Note: the PDK is modified. The flow below ran on ASAP7 with modified .lib files, in which the cells' delays, pin capacitances and power were randomly rescaled. The results are therefore not those of the original ASAP7. The other PDK files (.lef, .gds, wire RC) are unchanged.

### src/rtl/nano_dbg_pkg.sv
`default_nettype none
// ----------------------------------------------------------------------------
// nano_dbg_pkg : command codes and FSM state encoding for the debug SPI port
// Rev 1.0
// ----------------------------------------------------------------------------
package nano_dbg_pkg;

    localparam logic [7:0] c_cmd_write = 8'h01;
    localparam logic [7:0] c_cmd_read  = 8'h02;
    localparam logic [7:0] c_cmd_halt  = 8'h03;
    localparam logic [7:0] c_cmd_run   = 8'h04;

    typedef enum logic [2:0] {
        ST_IDLE    = 3'd0,
        ST_CMD     = 3'd1,
        ST_ADDR_HI = 3'd2,
        ST_ADDR_LO = 3'd3,
        ST_WDATA   = 3'd4,
        ST_RDATA   = 3'd5,
        ST_IGNORE  = 3'd6
    } dbg_state_e;

endpackage
`default_nettype wire

### src/rtl/nano_dbg_sync.sv
`default_nettype none
// ----------------------------------------------------------------------------
// nano_dbg_sync : multi-flop synchronizer with rise/fall detection
// Rev 1.0
// ----------------------------------------------------------------------------
module nano_dbg_sync #(
    parameter int   STAGES  = 2,
    parameter logic RST_VAL = 1'b0
) (
    input  logic i_clk,
    input  logic i_rst_n,
    input  logic i_async,
    output logic o_sync,
    output logic o_rise,
    output logic o_fall
);

    logic [STAGES-1:0] sync_q;
    logic              prev_q;

    // Flops preload the idle level so reset release never looks like an edge.
    always_ff @(posedge i_clk or negedge i_rst_n) begin
        if (!i_rst_n) begin
            sync_q <= {STAGES{RST_VAL}};
            prev_q <= RST_VAL;
        end else begin
            sync_q <= {sync_q[STAGES-2:0], i_async};
            prev_q <= sync_q[STAGES-1];
        end
    end

    assign o_sync = sync_q[STAGES-1];
    assign o_rise = sync_q[STAGES-1] & ~prev_q;
    assign o_fall = ~sync_q[STAGES-1] & prev_q;

endmodule
`default_nettype wire

### src/rtl/nano_dbg_spi_ctrl.sv
`default_nettype none
// ----------------------------------------------------------------------------
// nano_dbg_spi_ctrl : SPI-slave debug port giving memory access and core halt
// Rev 1.0
// ----------------------------------------------------------------------------
module nano_dbg_spi_ctrl
    import nano_dbg_pkg::*;
#(
    parameter int ADDR_W      = 10,
    parameter int SYNC_STAGES = 2
) (
    input  logic              i_nano_clk,
    input  logic              i_nano_rst_n,
    input  logic              i_dbg_spi_en_n,
    input  logic              i_dbg_spi_sclk,
    input  logic              i_dbg_spi_mosi,
    output logic              o_dbg_spi_miso,
    output logic [ADDR_W-1:0] o_mem_addr,
    output logic [7:0]        o_mem_wdata,
    output logic              o_mem_we,
    output logic              o_mem_re,
    input  logic [7:0]        i_mem_rdata,
    output logic              o_core_halt
);

    logic w_en_lvl, w_en_rise, w_en_fall;
    logic w_sclk_lvl, w_sclk_rise, w_sclk_fall;
    logic w_mosi, w_mosi_rise, w_mosi_fall;

    nano_dbg_sync #(.STAGES(SYNC_STAGES), .RST_VAL(1'b1)) u_sync_en (
        .i_clk(i_nano_clk), .i_rst_n(i_nano_rst_n), .i_async(i_dbg_spi_en_n),
        .o_sync(w_en_lvl), .o_rise(w_en_rise), .o_fall(w_en_fall)
    );

    nano_dbg_sync #(.STAGES(SYNC_STAGES), .RST_VAL(1'b0)) u_sync_sclk (
        .i_clk(i_nano_clk), .i_rst_n(i_nano_rst_n), .i_async(i_dbg_spi_sclk),
        .o_sync(w_sclk_lvl), .o_rise(w_sclk_rise), .o_fall(w_sclk_fall)
    );

    nano_dbg_sync #(.STAGES(SYNC_STAGES), .RST_VAL(1'b0)) u_sync_mosi (
        .i_clk(i_nano_clk), .i_rst_n(i_nano_rst_n), .i_async(i_dbg_spi_mosi),
        .o_sync(w_mosi), .o_rise(w_mosi_rise), .o_fall(w_mosi_fall)
    );

    dbg_state_e        state_q;
    logic [2:0]        bit_cnt_q;
    logic [6:0]        shift_q;
    logic [7:0]        addr_hi_q;
    logic              wr_cmd_q;
    logic [ADDR_W-1:0] addr_q;
    logic [7:0]        wdata_q;
    logic              we_q;
    logic              re_q;
    logic              halt_q;
    logic [7:0]        tx_q;
    logic              miso_q;
    logic              rd_pend_q;
    logic              ld_q;

    logic [7:0]  w_byte;
    logic [15:0] w_addr16;
    logic        w_last;

    assign w_byte   = {shift_q, w_mosi};
    assign w_addr16 = {addr_hi_q, w_byte};
    assign w_last   = (bit_cnt_q == 3'd7);

    always_ff @(posedge i_nano_clk or negedge i_nano_rst_n) begin
        if (!i_nano_rst_n) begin
            state_q   <= ST_IDLE;
            bit_cnt_q <= '0;
            shift_q   <= '0;
            addr_hi_q <= '0;
            wr_cmd_q  <= 1'b0;
            addr_q    <= '0;
            wdata_q   <= '0;
            we_q      <= 1'b0;
            re_q      <= 1'b0;
            halt_q    <= 1'b0;
            tx_q      <= '0;
            miso_q    <= 1'b0;
            rd_pend_q <= 1'b0;
            ld_q      <= 1'b0;
        end else begin
            we_q      <= 1'b0;
            re_q      <= 1'b0;
            rd_pend_q <= 1'b0;
            // Read data arrives one cycle after the strobe, so load a cycle later still.
            ld_q      <= rd_pend_q;
            if (we_q || re_q) begin
                addr_q <= addr_q + ADDR_W'(1);
            end

            if (w_en_rise) begin
                state_q   <= ST_IDLE;
                bit_cnt_q <= '0;
                ld_q      <= 1'b0;
                tx_q      <= '0;
                miso_q    <= 1'b0;
            end else begin
                case (state_q)
                    ST_IDLE: begin
                        if (w_en_fall) begin
                            state_q   <= ST_CMD;
                            bit_cnt_q <= '0;
                            shift_q   <= '0;
                        end
                    end
                    ST_RDATA: begin
                        if (w_sclk_fall) begin
                            miso_q <= tx_q[7];
                            tx_q   <= {tx_q[6:0], 1'b0};
                        end
                        if (ld_q) begin
                            tx_q <= halt_q ? i_mem_rdata : 8'h00;
                        end
                        if (w_sclk_rise) begin
                            bit_cnt_q <= bit_cnt_q + 3'd1;
                            if (w_last) begin
                                re_q      <= halt_q;
                                rd_pend_q <= 1'b1;
                            end
                        end
                    end
                    default: begin
                        if (w_sclk_rise) begin
                            shift_q   <= w_byte[6:0];
                            bit_cnt_q <= bit_cnt_q + 3'd1;
                            if (w_last) begin
                                case (state_q)
                                    ST_CMD: begin
                                        if (w_byte == c_cmd_write || w_byte == c_cmd_read) begin
                                            wr_cmd_q <= (w_byte == c_cmd_write);
                                            state_q  <= ST_ADDR_HI;
                                        end else begin
                                            if (w_byte == c_cmd_halt) begin
                                                halt_q <= 1'b1;
                                            end else if (w_byte == c_cmd_run) begin
                                                halt_q <= 1'b0;
                                            end
                                            state_q <= ST_IGNORE;
                                        end
                                    end
                                    ST_ADDR_HI: begin
                                        addr_hi_q <= w_byte;
                                        state_q   <= ST_ADDR_LO;
                                    end
                                    ST_ADDR_LO: begin
                                        addr_q <= w_addr16[ADDR_W-1:0];
                                        if (wr_cmd_q) begin
                                            state_q <= ST_WDATA;
                                        end else begin
                                            state_q   <= ST_RDATA;
                                            re_q      <= halt_q;
                                            rd_pend_q <= 1'b1;
                                        end
                                    end
                                    ST_WDATA: begin
                                        wdata_q <= w_byte;
                                        we_q    <= halt_q;
                                    end
                                    default: begin
                                    end
                                endcase
                            end
                        end
                    end
                endcase
            end
        end
    end

    assign o_dbg_spi_miso = miso_q;
    assign o_mem_addr     = addr_q;
    assign o_mem_wdata    = wdata_q;
    assign o_mem_we       = we_q;
    assign o_mem_re       = re_q;
    assign o_core_halt    = halt_q;

    logic unused_sync;
    assign unused_sync = ^{w_en_lvl, w_sclk_lvl, w_mosi_rise, w_mosi_fall, w_addr16};

endmodule
`default_nettype wire

### config.mk
export PLATFORM = asap7
export DESIGN_NAME = nano_dbg_spi_ctrl
export DESIGN_NICKNAME = d
export VERILOG_FILES = /design/src/rtl/nano_dbg_pkg.sv /design/src/rtl/nano_dbg_sync.sv /design/src/rtl/nano_dbg_spi_ctrl.sv
export SDC_FILE = /design/constraint.sdc
export NUM_CORES = 1
export LEC_CHECK = 0
export BC_NLDM_LIB_FILES = /design/modified/asap7sc7p5t_AO_RVT_FF_nldm_211120.lib /design/modified/asap7sc7p5t_INVBUF_RVT_FF_nldm_220122.lib /design/modified/asap7sc7p5t_OA_RVT_FF_nldm_211120.lib /design/modified/asap7sc7p5t_SIMPLE_RVT_FF_nldm_211120.lib /design/modified/asap7sc7p5t_SEQ_RVT_FF_nldm_220123.lib
export BUFFER_PORTS_ARGS = -buffer_cell BUFx3_ASAP7_75t_R
export CORE_MARGIN = 2
export CORE_UTILIZATION = 43
export CORNER = BC
export CTS_CLUSTER_DIAMETER = 10
export DETAILED_ROUTE_END_ITERATION = 10
export HOLD_SLACK_MARGIN = 3.0
export PLACE_DENSITY = 0.71
export RECOVER_POWER = 25
export SLEW_MARGIN = 20
export SYNTH_ARGS = -nofsm -noshare
export SYNTH_HDL_FRONTEND = slang
export SYNTH_SLANG_ARGS = --single-unit
### constraint.sdc
# times in ps, capacitances in fF
create_clock -name i_nano_clk -period 460 [get_ports i_nano_clk]
set_clock_uncertainty 15 [all_clocks]
set_input_delay 92 -clock i_nano_clk [delete_from_list [all_inputs] [get_ports i_nano_clk]]
set_output_delay 92 -clock i_nano_clk [all_outputs]
set_load 0.5 [all_outputs]
### asap7_excerpts/config.mk
# Excerpt of asap7/config.mk
# The design's config.mk overrides what is set with ?=.
export DONT_USE_CELLS          = *x1p*_ASAP7* *xp*_ASAP7*
export DONT_USE_CELLS          += SDF* ICG*
export IO_PLACER_H             ?= M4
export IO_PLACER_V             ?= M5
export PLACE_DENSITY ?= 0.60
export MIN_ROUTING_LAYER       ?= M2
export MIN_CLK_ROUTING_LAYER   ?= M4
export MAX_ROUTING_LAYER       ?= M7
### asap7_excerpts/tech.lef
# Excerpt of asap7/lef/asap7_tech_1x_201209.lef
LAYER M2
  TYPE ROUTING ;
  DIRECTION HORIZONTAL ;
  WIDTH 0.018 ;
  PITCH 0.045 0.036 ;
END M2
LAYER M3
  TYPE ROUTING ;
  DIRECTION VERTICAL ;
  PITCH 0.036 ;
  WIDTH 0.018 ;
END M3
LAYER M4
  TYPE ROUTING ;
  DIRECTION HORIZONTAL ;
  PITCH 0.048 ;
  WIDTH 0.024 ;
END M4
LAYER M5
  TYPE ROUTING ;
  DIRECTION VERTICAL ;
  PITCH 0.048 ;
  WIDTH 0.024 ;
END M5
LAYER M6
  TYPE ROUTING ;
  DIRECTION HORIZONTAL ;
  PITCH 0.064 ;
  WIDTH 0.032 ;
END M6
LAYER M7
  TYPE ROUTING ;
  DIRECTION VERTICAL ;
  PITCH 0.064 ;
  WIDTH 0.032 ;
  TYPE ROUTING ;
  DIRECTION VERTICAL ;
END M7
# Excerpt of asap7/lef/asap7sc7p5t_28_R_1x_220121a.lef
SITE asap7sc7p5t
  CLASS CORE ;
  SIZE 0.054 BY 0.270 ;
END asap7sc7p5t
### asap7_excerpts/setRC.tcl
# Excerpt of asap7/setRC.tcl
# kohm/um and fF/um, for estimates until the routed wires are extracted.
set_layer_rc -layer M2 -resistance 4.62311E-02 -capacitance 1.84542E-01
set_layer_rc -layer M3 -resistance 3.63251E-02 -capacitance 1.53955E-01
set_layer_rc -layer M4 -resistance 2.03083E-02 -capacitance 1.89434E-01
set_layer_rc -layer M5 -resistance 1.93005E-02 -capacitance 1.71593E-01
set_layer_rc -layer M6 -resistance 1.18619E-02 -capacitance 1.76146E-01
set_layer_rc -layer M7 -resistance 1.25311E-02 -capacitance 1.47030E-01
set_wire_rc -signal -resistance 3.23151E-02 -capacitance 1.73323E-01
set_wire_rc -clock -resistance 5.13971E-02 -capacitance 1.44549E-01
### asap7_excerpts/modified/cells.lib
/* Modified .lib (not the original ASAP7 values) */
/* Excerpt of the modified library that the flow read. It holds, for a selection of cell families,
   the type with the most instances after synthesis (run 1). It also covers part of the worst setup
   path after synthesis (run 1). Some of that path's arcs have their delay table, with only the
   index points near the path's slews and loads. Where several tables fit an arc's edges, the
   slowest sets its delay; tables that set no delay on this path are left out. Further tables are
   examples, with their first few index points only. All files have the units and conditions of the
   first. Everything else is left out. */
/* /design/modified/asap7sc7p5t_AO_RVT_FF_nldm_211120.lib (modified) */
library (asap7sc7p5t_AO_RVT_FF_nldm_211120) {
  delay_model : table_lookup;
  capacitive_load_unit (1,ff);
  leakage_power_unit : "1pW";
  time_unit : "1ps";
  voltage_unit : "1V";
  input_threshold_pct_fall : 50;
  input_threshold_pct_rise : 50;
  nom_voltage : 0.77;
  output_threshold_pct_fall : 50;
  output_threshold_pct_rise : 50;
  slew_lower_threshold_pct_fall : 10;
  slew_lower_threshold_pct_rise : 10;
  slew_upper_threshold_pct_fall : 90;
  slew_upper_threshold_pct_rise : 90;
  lu_table_template (delay_template_7x7_x1) {
    variable_1 : input_net_transition;
    variable_2 : total_output_net_capacitance;
  }
  cell (AO21x1_ASAP7_75t_R) {
    area : 0.08748;
    leakage_power () {
      value : 93.4972;
    }
    pin (Y) {
      direction : output;
      function : "(A1 * A2) + (B)";
      max_capacitance : 46.08;
    }
    pin (A1) {
      direction : input;
      capacitance : 0.533207;
    }
    pin (A2) {
      direction : input;
      capacitance : 0.545389;
    }
    pin (B) {
      direction : input;
      capacitance : 0.545638;
    }
  }
  cell (AOI21x1_ASAP7_75t_R) {
    area : 0.11664;
    pin (Y) {
      direction : output;
      function : "(!A1 * !B) + (!A2 * !B)";
      max_capacitance : 23.04;
      timing () {
        related_pin : "A2";
        timing_sense : negative_unate;
        timing_type : combinational;
        cell_rise (delay_template_7x7_x1) {
          index_1 ("20, 40");
          index_2 ("0.36, 0.72");
          values ( \
            "10.4284, 11.7488", \
            "13.0463, 14.6375" \
          );
        }
      }
    }
    pin (A1) {
      direction : input;
      capacitance : 1.06622;
    }
    pin (A2) {
      direction : input;
      capacitance : 0.937202;
    }
    pin (B) {
      direction : input;
      capacitance : 1.06779;
    }
  }
}
/* /design/modified/asap7sc7p5t_INVBUF_RVT_FF_nldm_220122.lib (modified) */
library (asap7sc7p5t_INVBUF_RVT_FF_nldm_211120) {
  lu_table_template (delay_template_7x7_x1) {
    variable_1 : input_net_transition;
    variable_2 : total_output_net_capacitance;
  }
  power_lut_template (power_template_7x7_x1) {
    variable_1 : input_transition_time;
    variable_2 : total_output_net_capacitance;
  }
  cell (BUFx2_ASAP7_75t_R) {
    area : 0.0729;
    leakage_power () {
      value : 166.129;
    }
    pin (Y) {
      direction : output;
      function : "A";
      max_capacitance : 92.16;
      timing () {
        related_pin : "A";
        timing_sense : positive_unate;
        timing_type : combinational;
        cell_rise (delay_template_7x7_x1) {
          index_1 ("5, 10");
          index_2 ("1.44, 2.88, 5.76");
          values ( \
            "16.8112, 19.841, 25.2134", \
            "18.8313, 21.8533, 27.229" \
          );
        }
      }
    }
    pin (A) {
      direction : input;
      capacitance : 0.507797;
    }
  }
  cell (INVx1_ASAP7_75t_R) {
    area : 0.04374;
    leakage_power () {
      value : 35.2255;
    }
    pin (Y) {
      direction : output;
      function : "!A";
      max_capacitance : 46.08;
      timing () {
        related_pin : "A";
        timing_sense : negative_unate;
        timing_type : combinational;
        cell_rise (delay_template_7x7_x1) {
          index_1 ("5, 10");
          index_2 ("0.72, 1.44");
          values ( \
            "9.06059, 12.5058", \
            "11.639, 15.4394" \
          );
        }
      }
      internal_power () {
        related_pin : "A";
        rise_power (power_template_7x7_x1) {
          index_1 ("5, 10");
          index_2 ("0.72, 1.44");
          values ( \
            "0.193581, 0.199371", \
            "0.186386, 0.18987" \
          );
        }
      }
    }
    pin (A) {
      direction : input;
      capacitance : 0.55381;
    }
  }
}
/* /design/modified/asap7sc7p5t_OA_RVT_FF_nldm_211120.lib (modified) */
library (asap7sc7p5t_OA_RVT_FF_nldm_211120) {
  lu_table_template (delay_template_7x7_x1) {
    variable_1 : input_net_transition;
    variable_2 : total_output_net_capacitance;
  }
  cell (OA211x2_ASAP7_75t_R) {
    area : 0.11664;
    pin (Y) {
      direction : output;
      function : "(A1 * B * C) + (A2 * B * C)";
      max_capacitance : 92.16;
      timing () {
        related_pin : "B";
        timing_sense : positive_unate;
        timing_type : combinational;
        when : "(A1 * A2 * C)";
        cell_fall (delay_template_7x7_x1) {
          index_1 ("20, 40");
          index_2 ("1.44, 2.88, 5.76");
          values ( \
            "44.5148, 48.748, 55.4885", \
            "54.7462, 58.9319, 65.6643" \
          );
        }
      }
    }
    pin (A1) {
      direction : input;
      capacitance : 0.481638;
    }
    pin (A2) {
      direction : input;
      capacitance : 0.507673;
    }
    pin (B) {
      direction : input;
      capacitance : 0.388945;
    }
    pin (C) {
      direction : input;
      capacitance : 0.398062;
    }
  }
  cell (OA21x2_ASAP7_75t_R) {
    area : 0.10206;
    leakage_power () {
      value : 226.131;
    }
    pin (Y) {
      direction : output;
      function : "(A1 * B) + (A2 * B)";
      max_capacitance : 92.16;
    }
    pin (A1) {
      direction : input;
      capacitance : 0.550338;
    }
    pin (A2) {
      direction : input;
      capacitance : 0.577156;
    }
    pin (B) {
      direction : input;
      capacitance : 0.566326;
    }
  }
}
/* /design/modified/asap7sc7p5t_SIMPLE_RVT_FF_nldm_211120.lib (modified) */
library (asap7sc7p5t_SIMPLE_RVT_FF_nldm_250407) {
  lu_table_template (delay_template_7x7) {
    variable_1 : input_net_transition;
    variable_2 : total_output_net_capacitance;
  }
  power_lut_template (power_template_7x7) {
    variable_1 : input_transition_time;
    variable_2 : total_output_net_capacitance;
  }
  cell (AND3x1_ASAP7_75t_R) {
    area : 0.08748;
    cell_leakage_power : 88.3408;
    leakage_power () {
      value : 88.3408;
    }
    pin (Y) {
      direction : output;
      function : "(A * B * C)";
      max_capacitance : 46.08;
      timing () {
        related_pin : "A";
        timing_sense : positive_unate;
        timing_type : combinational;
        cell_rise (delay_template_7x7) {
          index_1 ("5, 10, 20");
          index_2 ("0.72, 1.44, 2.88");
          values ( \
            "27.0981, 31.5023, 39.0226", \
            "29.2585, 33.6381, 41.1468", \
            "33.5408, 37.9434, 45.4757" \
          );
        }
      }
    }
    pin (A) {
      direction : input;
      capacitance : 0.503058;
    }
    pin (B) {
      direction : input;
      capacitance : 0.471584;
    }
    pin (C) {
      direction : input;
      capacitance : 0.496971;
    }
  }
  cell (NAND2x1_ASAP7_75t_R) {
    area : 0.08748;
    cell_leakage_power : 75.2135;
    leakage_power () {
      value : 75.2135;
    }
    pin (Y) {
      direction : output;
      function : "(!A) + (!B)";
      max_capacitance : 46.08;
      timing () {
        related_pin : "A";
        timing_sense : negative_unate;
        timing_type : combinational;
        cell_rise (delay_template_7x7) {
          index_1 ("5, 10, 20");
          index_2 ("0.72, 1.44, 2.88");
          values ( \
            "11.8651, 14.9285, 20.8834", \
            "14.3728, 17.4545, 23.45", \
            "18.8103, 22.4771, 28.7089" \
          );
        }
      }
      internal_power () {
        related_pin : "B";
        rise_power (power_template_7x7) {
          index_1 ("5, 10");
          index_2 ("0.72, 1.44");
          values ( \
            "0.277121, 0.302983", \
            "0.252751, 0.275189" \
          );
        }
      }
    }
    pin (A) {
      direction : input;
      capacitance : 0.917133;
    }
    pin (B) {
      direction : input;
      capacitance : 0.918467;
    }
  }
  cell (NOR2x1_ASAP7_75t_R) {
    area : 0.08748;
    cell_leakage_power : 65.5982;
    leakage_power () {
      value : 65.5982;
    }
    pin (Y) {
      direction : output;
      function : "(!A * !B)";
      max_capacitance : 46.08;
      timing () {
        related_pin : "A";
        timing_sense : negative_unate;
        timing_type : combinational;
        cell_rise (delay_template_7x7) {
          index_1 ("5, 10, 20");
          index_2 ("0.72, 1.44");
          values ( \
            "11.2577, 14.392", \
            "13.2798, 16.5141", \
            "15.8849, 19.7412" \
          );
        }
      }
    }
    pin (A) {
      direction : input;
      capacitance : 1.07855;
    }
    pin (B) {
      direction : input;
      capacitance : 1.09315;
    }
  }
  cell (OR3x1_ASAP7_75t_R) {
    area : 0.08748;
    cell_leakage_power : 81.5435;
    leakage_power () {
      value : 81.5435;
    }
    pin (Y) {
      direction : output;
      function : "(A) + (B) + (C)";
      max_capacitance : 46.08;
      timing () {
        related_pin : "B";
        timing_sense : positive_unate;
        timing_type : combinational;
        cell_fall (delay_template_7x7) {
          index_1 ("10, 20, 40, 80");
          index_2 ("0.72, 1.44");
          values ( \
            "40.7523, 45.8935", \
            "45.1743, 50.3113", \
            "52.2349, 57.5409", \
            "63.2085, 68.7742" \
          );
        }
      }
    }
    pin (A) {
      direction : input;
      capacitance : 0.647158;
    }
    pin (B) {
      direction : input;
      capacitance : 0.607055;
    }
    pin (C) {
      direction : input;
      capacitance : 0.639805;
    }
  }
  cell (TIEHIx1_ASAP7_75t_R) {
    area : 0.04374;
    cell_leakage_power : 0.916737;
    leakage_power () {
      value : 0.916737;
    }
    pin (H) {
      direction : output;
      function : "1";
    }
  }
  cell (XNOR2x2_ASAP7_75t_R) {
    area : 0.16038;
    cell_leakage_power : 228.46;
    leakage_power () {
      value : 228.46;
    }
    pin (Y) {
      direction : output;
      function : "(A * B) + (!A * !B)";
      max_capacitance : 92.16;
      timing () {
        related_pin : "A";
        timing_sense : non_unate;
        timing_type : combinational;
        cell_rise (delay_template_7x7) {
          index_1 ("5, 10");
          index_2 ("1.44, 2.88");
          values ( \
            "29.6515, 32.8939", \
            "31.3037, 34.5538" \
          );
        }
      }
    }
    pin (A) {
      direction : input;
      capacitance : 1.04977;
    }
    pin (B) {
      direction : input;
      capacitance : 0.98391;
    }
  }
}
/* /design/modified/asap7sc7p5t_SEQ_RVT_FF_nldm_220123.lib (modified) */
library (asap7sc7p5t_SEQ_RVT_FF_nldm_220123) {
  lu_table_template (delay_template_7x7) {
    variable_1 : input_net_transition;
    variable_2 : total_output_net_capacitance;
  }
  power_lut_template (passive_power_template_7x1) {
    variable_1 : input_transition_time;
  }
  cell (DFFASRHQNx1_ASAP7_75t_R) {
    area : 0.37908;
    leakage_power () {
      value : 337.488;
    }
    pin (QN) {
      direction : output;
      function : "IQN";
      max_capacitance : 46.08;
      timing () {
        related_pin : "CLK";
        timing_sense : non_unate;
        timing_type : rising_edge;
        cell_fall (delay_template_7x7) {
          index_1 ("5, 10, 20");
          index_2 ("2.88, 5.76");
          values ( \
            "72.4727, 87.4043", \
            "74.8565, 89.7836", \
            "79.2036, 94.1315" \
          );
        }
      }
    }
    pin (CLK) {
      direction : input;
      capacitance : 0.548436;
      internal_power () {
        when : "(!D * !RESETN * !SETN * !QN)";
        rise_power (passive_power_template_7x1) {
          index_1 ("5, 10, 20");
          values ( \
            "0.40809, 0.402185, 0.396466" \
          );
        }
      }
    }
    pin (D) {
      direction : input;
      capacitance : 0.679538;
    }
    pin (RESETN) {
      direction : input;
      capacitance : 0.875171;
    }
    pin (SETN) {
      direction : input;
      capacitance : 1.26926;
    }
    ff (IQN,IQNN) {
      clear : "!SETN";
      clocked_on : "CLK";
      next_state : "!D";
      preset : "!RESETN";
    }
  }
}
The following results are with the modified .lib, not the original.
### Use of the excerpt's cells after synthesis (run 1)

Cells by type:

| cell type | count | total area (µm²) |
|---|---|---|
| DFFASRHQNx1 | 56 | 21.228 |
| INVx1 | 41 | 1.793 |
| NAND2x1 | 23 | 2.012 |
| AND3x1 | 19 | 1.662 |
| AO21x1 | 16 | 1.400 |
| OA21x2 | 15 | 1.531 |
| OR3x1 | 15 | 1.312 |
| BUFx2 | 11 | 0.802 |
| XNOR2x2 | 6 | 0.962 |
| NOR2x1 | 6 | 0.525 |
| AOI21x1 | 4 | 0.467 |
| OA211x2 | 4 | 0.467 |
| TIEHIx1 | 1 | 0.044 |
| types not in the excerpt (20) | 57 | 6.692 |
| total | 274 | 40.897 |

### Slew, load and delay along the worst setup path after synthesis (run 1)

OpenSTA, ideal clock, no wires.

| start of the path | value |
|---|---|
| kind | reg-to-reg |
| clock arrival at the launching flip-flop | 0.0 ps |

Arcs:

| cell type | arc | edge in and out | input slew (ps) | fanout | output load (fF) | arc delay (ps) | output arrival (ps) |
|---|---|---|---|---|---|---|---|
| DFFASRHQNx1 | CLK to QN | rise to fall | 0.0 | 5 | 4.09 | 76.4 | 76.4 |
| OR3x1 | B to Y | fall to fall | 50.5 | 2 | 1.12 | 58.1 | 134.5 |
| OR4x1 | C to Y | fall to fall | 23.1 | 3 | 1.35 | 61.6 | 196.2 |
| OA211x2 | B to Y | fall to fall | 27.6 | 3 | 2.12 | 50.4 | 246.6 |
| OR3x1 | B to Y | fall to fall | 19.3 | 1 | 0.94 | 46.4 | 293.0 |
| AOI21x1 | A2 to Y | fall to rise | 21.5 | 1 | 0.68 | 11.8 | 304.8 |

| end of the path | value |
|---|---|
| arrival | 304.8 ps |
| required time | 421.3 ps |
| slack | 116.5 ps |

The following results are with the modified .lib, not the original.
==> results of run 1 <==
[final timing paths]
check,startpoint,endpoint,slack [ps],cells after the start
worst min register to register,u_sync_sclk.sync_q[0],u_sync_sclk.sync_q[1],35,1
worst max-delay path,state_q[2],o_mem_wdata[6],87,4
worst min-delay path,i_dbg_spi_mosi,u_sync_mosi.sync_q[0],18,2
worst max register to register,state_q[2],o_mem_wdata[6],87,4
min in group asynchronous,i_nano_rst_n,tx_q[1],25,1
max in group asynchronous,i_nano_rst_n,u_sync_en.sync_q[1],239,1
[cells in the mapped netlist]
library cell	count	share of area [%]
DFFASRHQNx1	56	52
INVx1	41	4.4
NAND2x1	23	4.9
AND3x1	19	4.1
AO21x1	16	3.4
OA21x2	15	3.7
OR3x1	15	3.2
OAI21x1	14	4.0
BUFx2	11	2.0
AND2x2	8	1.7
AO22x1	7	2.2
NOR2x1	6	1.3
XNOR2x2	6	2.4
AOI21x1	4	1.1
OA211x2	4	1.1
OR2x2	4	0.86
OR4x1	4	1.0
AND4x1	3	0.75
AND5x1	2	0.57
INVx2	2	0.29
OAI22x1	2	0.71
AO211x2	1	0.57
AO221x1	1	0.36
AO32x1	1	0.29
AOI211x1	1	0.43
AOI221x1	1	0.50
BUFx3	1	0.21
NAND3x1	1	0.39
NOR3x1	1	0.39
OR5x1	1	0.29
TIEHIx1	1	0.11
XNOR2x1	1	0.43
XOR2x2	1	0.39
[registers in the layout (all words and copies together), names as in the netlist, 2 cells and up]
| name | count |
|---|---|
| bit_cnt_q | 3 |
| shift_q | 7 |
| o_mem_wdata | 8 |
| u_sync_sclk.sync_q | 2 |
| o_mem_addr | 10 |
| u_sync_en.sync_q | 2 |
| addr_hi_q | 2 |
| u_sync_mosi.sync_q | 2 |
| state_q | 3 |
| tx_q | 8 |
[cell type report]
cell class	count	area share [%]
sequential	56	43.66
tap	70	4.198
inverter	43	3.928
clock inverter	2	0.3598
timing repair buffer	39	6.807
tie	56	5.037
multi-input combinational	162	34.60
clock buffer	6	1.409
[report_power, final]
group          internal [uW]  switching, uW  leakage, uW  total (uW)
combinational           59.2           56.8       0.0247         116
sequential               172           30.7       0.0103         202
clock                   55.7           62.8      0.00118         119
[stage by stage]
stage | cells | hold slack [ps]
detailed placement | 423 | 36.57
finish | 434 | 18.20
floorplan | 329 | 36.11
CTS | 432 | 3.035
global route | 434 | 13.11
global placement | 423 | 36.25
[kinds of logic after synthesis]
kind of cell,Yosys count
other cells,1
compound gates,67
xor+xnor,8
simple gates,87
flops,56
buf+inv,55
[metal layers]
metal | up-vias | wire [um]
M1 | 1032 | -
M2 | 1462 | 280
M3 | 141 | 327
M4 | 26 | 64
M5 | 0 | 25
M6 | 0 | 0
M7 | - | 0
==> flow_summary.toml, run 1 <==
[timing]
fin_crit_ps = 373.0
setup_slack_ps = 86.99
hold_viol = 0
report.final.setup_viol = 0
rsz0062_at_grt = "false"
tightestPinTransition_ps = 299.0
fmax_mhz = 2681
fin_crit_sh_pct = 81.09
finalSetupTns_ps = 0
slew_viol_final = 0
max_slew_margin_pct = 6.572

[clock_network]
post_cts_resized = 0
tritoncts = "done"
cts_root_buf = "BUFx2"
clkTransAtPathRegs_ps = 53
clock_path_buffers = 2
postCtsHoldBufs = 1
cts_setup_buffers = 0
htreeDepth = 2
numCtsBuffers = 5
clock_sinks = 56
clk_latency_ps = 60

[pwr]
p_total_uw = 436.9
power_leakage_uw = 0.03614
irDropWorstVdd_uv = 2720
p_per_area_nw_per_um2 = 8984

[logic_synthesis]
seq_area_frac_synth_pct = 51.91
synth_compound_area_share_pct = 18.54
ys_warn_count = 1
synth_area_um2 = 40.90
synth_seq_cells = 56
synth-adder-area-share_pct = 0
synthXorXnorAreaFrac_pct = 3.173
synthCells = 274
synth_comb_area_leader = "simple AND/OR/NAND/NOR gates"
synthSimpleGateAreaFrac_pct = 19.43
synth_cell_types = 33
avgSynthCellArea_um2 = 0.1493

[place]
detailed_place.area_um2 = 47.60
io_buffers = 34
place_worst_setup_slack_ps = 101.1
place.gp.congestion = 0.5407
dpl.hpwl_um = 510.4

[global_routing]
grt_pass1_wl_mm = 1.189
grt_max_degree = 57
track_usage_pct = 4.595
busiest_layer = "M2"
grt_remaining_overflow = 0
gr-usage-m2_pct = 10.85
grt.m4_usage_pct = 1.763
grt_pass1_vias = 2461
grt_util_m3_pct = 8.563

[route]
routedWlPerCell_um = 1.604
viasPerCell = 6.131
ant_nets = 0
drt-pass1-iter-count = 3
finalWirelength_um = 696
drt_iter0_drc = 98
num_vias = 2661
drc_errors = 0

[die]
io_pins = 35
core_um2 = 91.34
die_area_um2 = 189.1
rows = 35
initial_core_util_pct = 44.77
die_w_um = 13.75
die_y_um = 13.75

[cells_and_area]
stdcell_area_um2 = 48.62
final_util_pct = 53.23
drive_gt1_share_pct = 24.18
nFillCells = 514
area_delta_synth_final_pct = 18.89
ff_latch_area_um2 = 21.23
antenna_cells = 0
multi_input_area_um2 = 16.83
final_cell_mix = "DFFASRHQNx1, TIEHIx1, INVx1, BUFx3, NAND2x1"
layout.nets = 376

[critical_path]
critPathKind = "flip-flop to flip-flop"
endpoint_kind = "flip-flop"
critical-path-max-stage-delay_ps = 104
critPathMaxFanout = 17
cpLargestDelayFamily = "simple AND/OR/NAND/NOR gates"
cp.required_ps = 484
crit_path_top_delay_cell = "DFFASRHQNx1"
cp_data_arrival_time_ps = 397
critPathBufInv = 1
start_kind = "flip-flop"
crit_chain = "INVx1 > AND2x2 > AND4x1 > OA21x2"

[status]
outcome = "completed"

[worst_hold_path]
holdCritPathClass = "input pin to flip-flop"

[run]
cap_viol_max_count = 0
(Power assumes the default switching activity.)
==> inputs of run 2 (changes only) <==
- PLACE_DENSITY: 0.71 -> 0.74
- clock period: 460 -> 310 ps (I/O delays scaled with it)
The following results are with the modified .lib, not the original.
==> run 2 against run 1 <==
  * The run now ends with setup timing unresolved
  * Cell area grew 12%
  * Count of clock-buffer cells in the layout is the same
  * Utilization grew 6.4 points
  * Worst hold slack gained 1.6 ps
  * Combinational power grew 150%
  * Die area is the same
  * Sequential share of layout area shrank 4.7 points
  * Maximum frequency grew 9.9%
  * Sequential power grew 33%
  * Final cell count grew 13%
  * Largest cell class unchanged
  * Highest routed layer unchanged
==> flow_summary.toml, run 2 (synthesis results as in run 1) <==
[clock_network]
cts_root_buf = "BUFx2"
htreeDepth = 2
tritoncts = "done"
clock_path_buffers = 2
clock_sinks = 56
clk_latency_ps = 60
numCtsBuffers = 5
clkTransAtPathRegs_ps = 54

[critical_path]
start_kind = "flip-flop"
crit_chain = "OR3x1 > OR4x1 > OA211x2 > OR3x1 > AOI21x1"
cp_data_arrival_time_ps = 363
endpoint_kind = "flip-flop"
critPathKind = "flip-flop to flip-flop"
crit_top_cell = "OR3x1"
crit_path_top_delay_cell = "DFFASRHQNx1"
critPathMaxFanout = 2
cp.required_ps = 334
cpLargestDelayFamily = "simple AND/OR/NAND/NOR gates"
critical-path-max-stage-delay_ps = 78
critPathBufInv = 0

[run]
cap_viol_max_count = 0

[cells_and_area]
nFillCells = 473
layout.nets = 433
final_util_pct = 59.65
area_delta_synth_final_pct = 33.23
drive_gt1_share_pct = 36.82
final_common_cell = "BUFx3"
largest_reg_flops = 10
final_cell_mix = "BUFx3, DFFASRHQNx1, TIEHIx1, INVx1, BUFx2"
antenna_cells = 0

[pwr]
clockPowerShare_pct = 24.1
swShare_pct = 32.14
seqPwrFrac_pct = 36.6
p_comb_share_pct = 39.3
irDropWorstVdd_uv = 4943
p_sw_uw = 236.3
power_leakage_uw = 0.04981
intPower_uw = 498.9
p_per_area_nw_per_um2 = 13500

[global_routing]
grt_pass1_vias = 2686
grt_max_degree = 47
track_usage_pct = 4.940
grt_pass1_wl_mm = 1.268
grt_remaining_overflow = 0

[timing]
fin_crit_sh_pct = 109.5
fin_crit_ps = 339.3
max_slew_margin_pct = 30.92
rsz0062_at_grt = "true"
holdWs_ps = 19.82
fmax_mhz = 2947
report.final.setup_viol = 19
setup_slack_ps = -29.33
slew_viol_final = 0
hold_viol = 0
tightestPinTransition_ps = 221.1

[worst_hold_path]
holdCritPathClass = "input pin to flip-flop"

[route]
drc_errors = 0
num_vias = 2926
finalWirelength_um = 769
drt_iter0_drc = 79
routedWlPerCell_um = 1.566
drt-pass1-iter-count = 3
ant_nets = 0
viasPerCell = 5.959

[die]
io_pins = 35
die_area_um2 = 189.1
core_um2 = 91.34
initial_core_util_pct = 44.77
die_y_um = 13.75
rows = 35
die_w_um = 13.75

[place]
place.gp.congestion = 0.5688
dpl.hpwl_um = 555.7
io_buffers = 34

[status]
violations = "setup timing"
outcome = "complete, but fails checks"
run 2: changes by cell type in the layout (fill, tap and decap cells not counted), moves of 5 or more:
cell / previous run / this run
BUFx3: 32 / 72
BUFx2: 12 / 22
BUFx6f: 0 / 7
NAND2x1: 23 / 18
NAND2x2: 0 / 5
run 2: power by group through the flow:
stage | Clock (uW) | Sequential [uW] | Combinational, uW
after global placement | 0 | 274 | 250
final | 177 | 269 | 289
after global routing | 185 | 271 | 301
after detailed placement | 0 | 275 | 253
after CTS | 177 | 269 | 273
after floorplan | 0 | 287 | 164
run 2: worst paths after layout:
check                      slack [ps]  depth (start not counted)                    end             startpoint
min in group asynchronous          31                          3         o_mem_wdata[4]           i_nano_rst_n
setup reg to reg                  -29                          5             state_q[2]           bit_cnt_q[2]
max in group asynchronous         127                          4             state_q[1]           i_nano_rst_n
setup / recovery                  -29                          5             state_q[2]           bit_cnt_q[2]
hold / removal                     20                          4                tx_q[2]         i_mem_rdata[2]
hold reg to reg                    36                          1  u_sync_mosi.sync_q[1]  u_sync_mosi.sync_q[0]
run 2: worst register-to-register path: cells and delay by family (launching register included):
family             cells  stage delay [ps]
DFF                    1               78
AOI/OAI and AO/OA      2               63
and+or+nand+nor        3              163
run 2: per-layer routing:
layer | share of wire (%) | GRT usage [%] | vias to the layer above | wire, um
M2 | 39 | 10.98 | 1609 | 299
M3 | 50 | 10.05 | 137 | 386
M7 | 0 | 0 | - | 0
M1 | - | - | 1146 | -
M6 | 0 | 0 | 0 | 0
M5 | 3.1 | 1.510 | 0 | 24
M4 | 7.5 | 1.517 | 34 | 58
run 2: area by class of cell:
type                       count  area (um2)  area share [%]
inverter                      43       1.910           3.505
clock inverter                 2      0.1750          0.3211
multi-input combinational    162       17.44           32.00
tap                           70       2.041           3.746
timing repair buffer          96       8.558           15.71
sequential                    56       21.23           38.96
tie                           56       2.449           4.496
clock buffer                   6      0.6853           1.258
run 2: metrics by stage:
stage	cell area, um2	instances	setup WS, ps	total power (uW)	TNS (ps)
finish	54.49	491	-29.33	735.3	-172.0
global route	54.49	491	-35.45	756.6	-298.8
CTS	53.49	481	-24.30	719.2	-160.5
detailed placement	50.26	452	-19.39	527.2	-56.62
global placement	50.26	452	-12.14	524.6	-25.88
floorplan	43.32	329	-33.44	451.1	-324.0
run 2: repair_timing:
action,CTS,global route
hold buffers,8,4
cloned,3,0
endpoints found under the setup margin,22,26
gates resized for setup,12,6
setup buffers,10,6
hold endpoints to repair,45,6
pin swaps,18,7
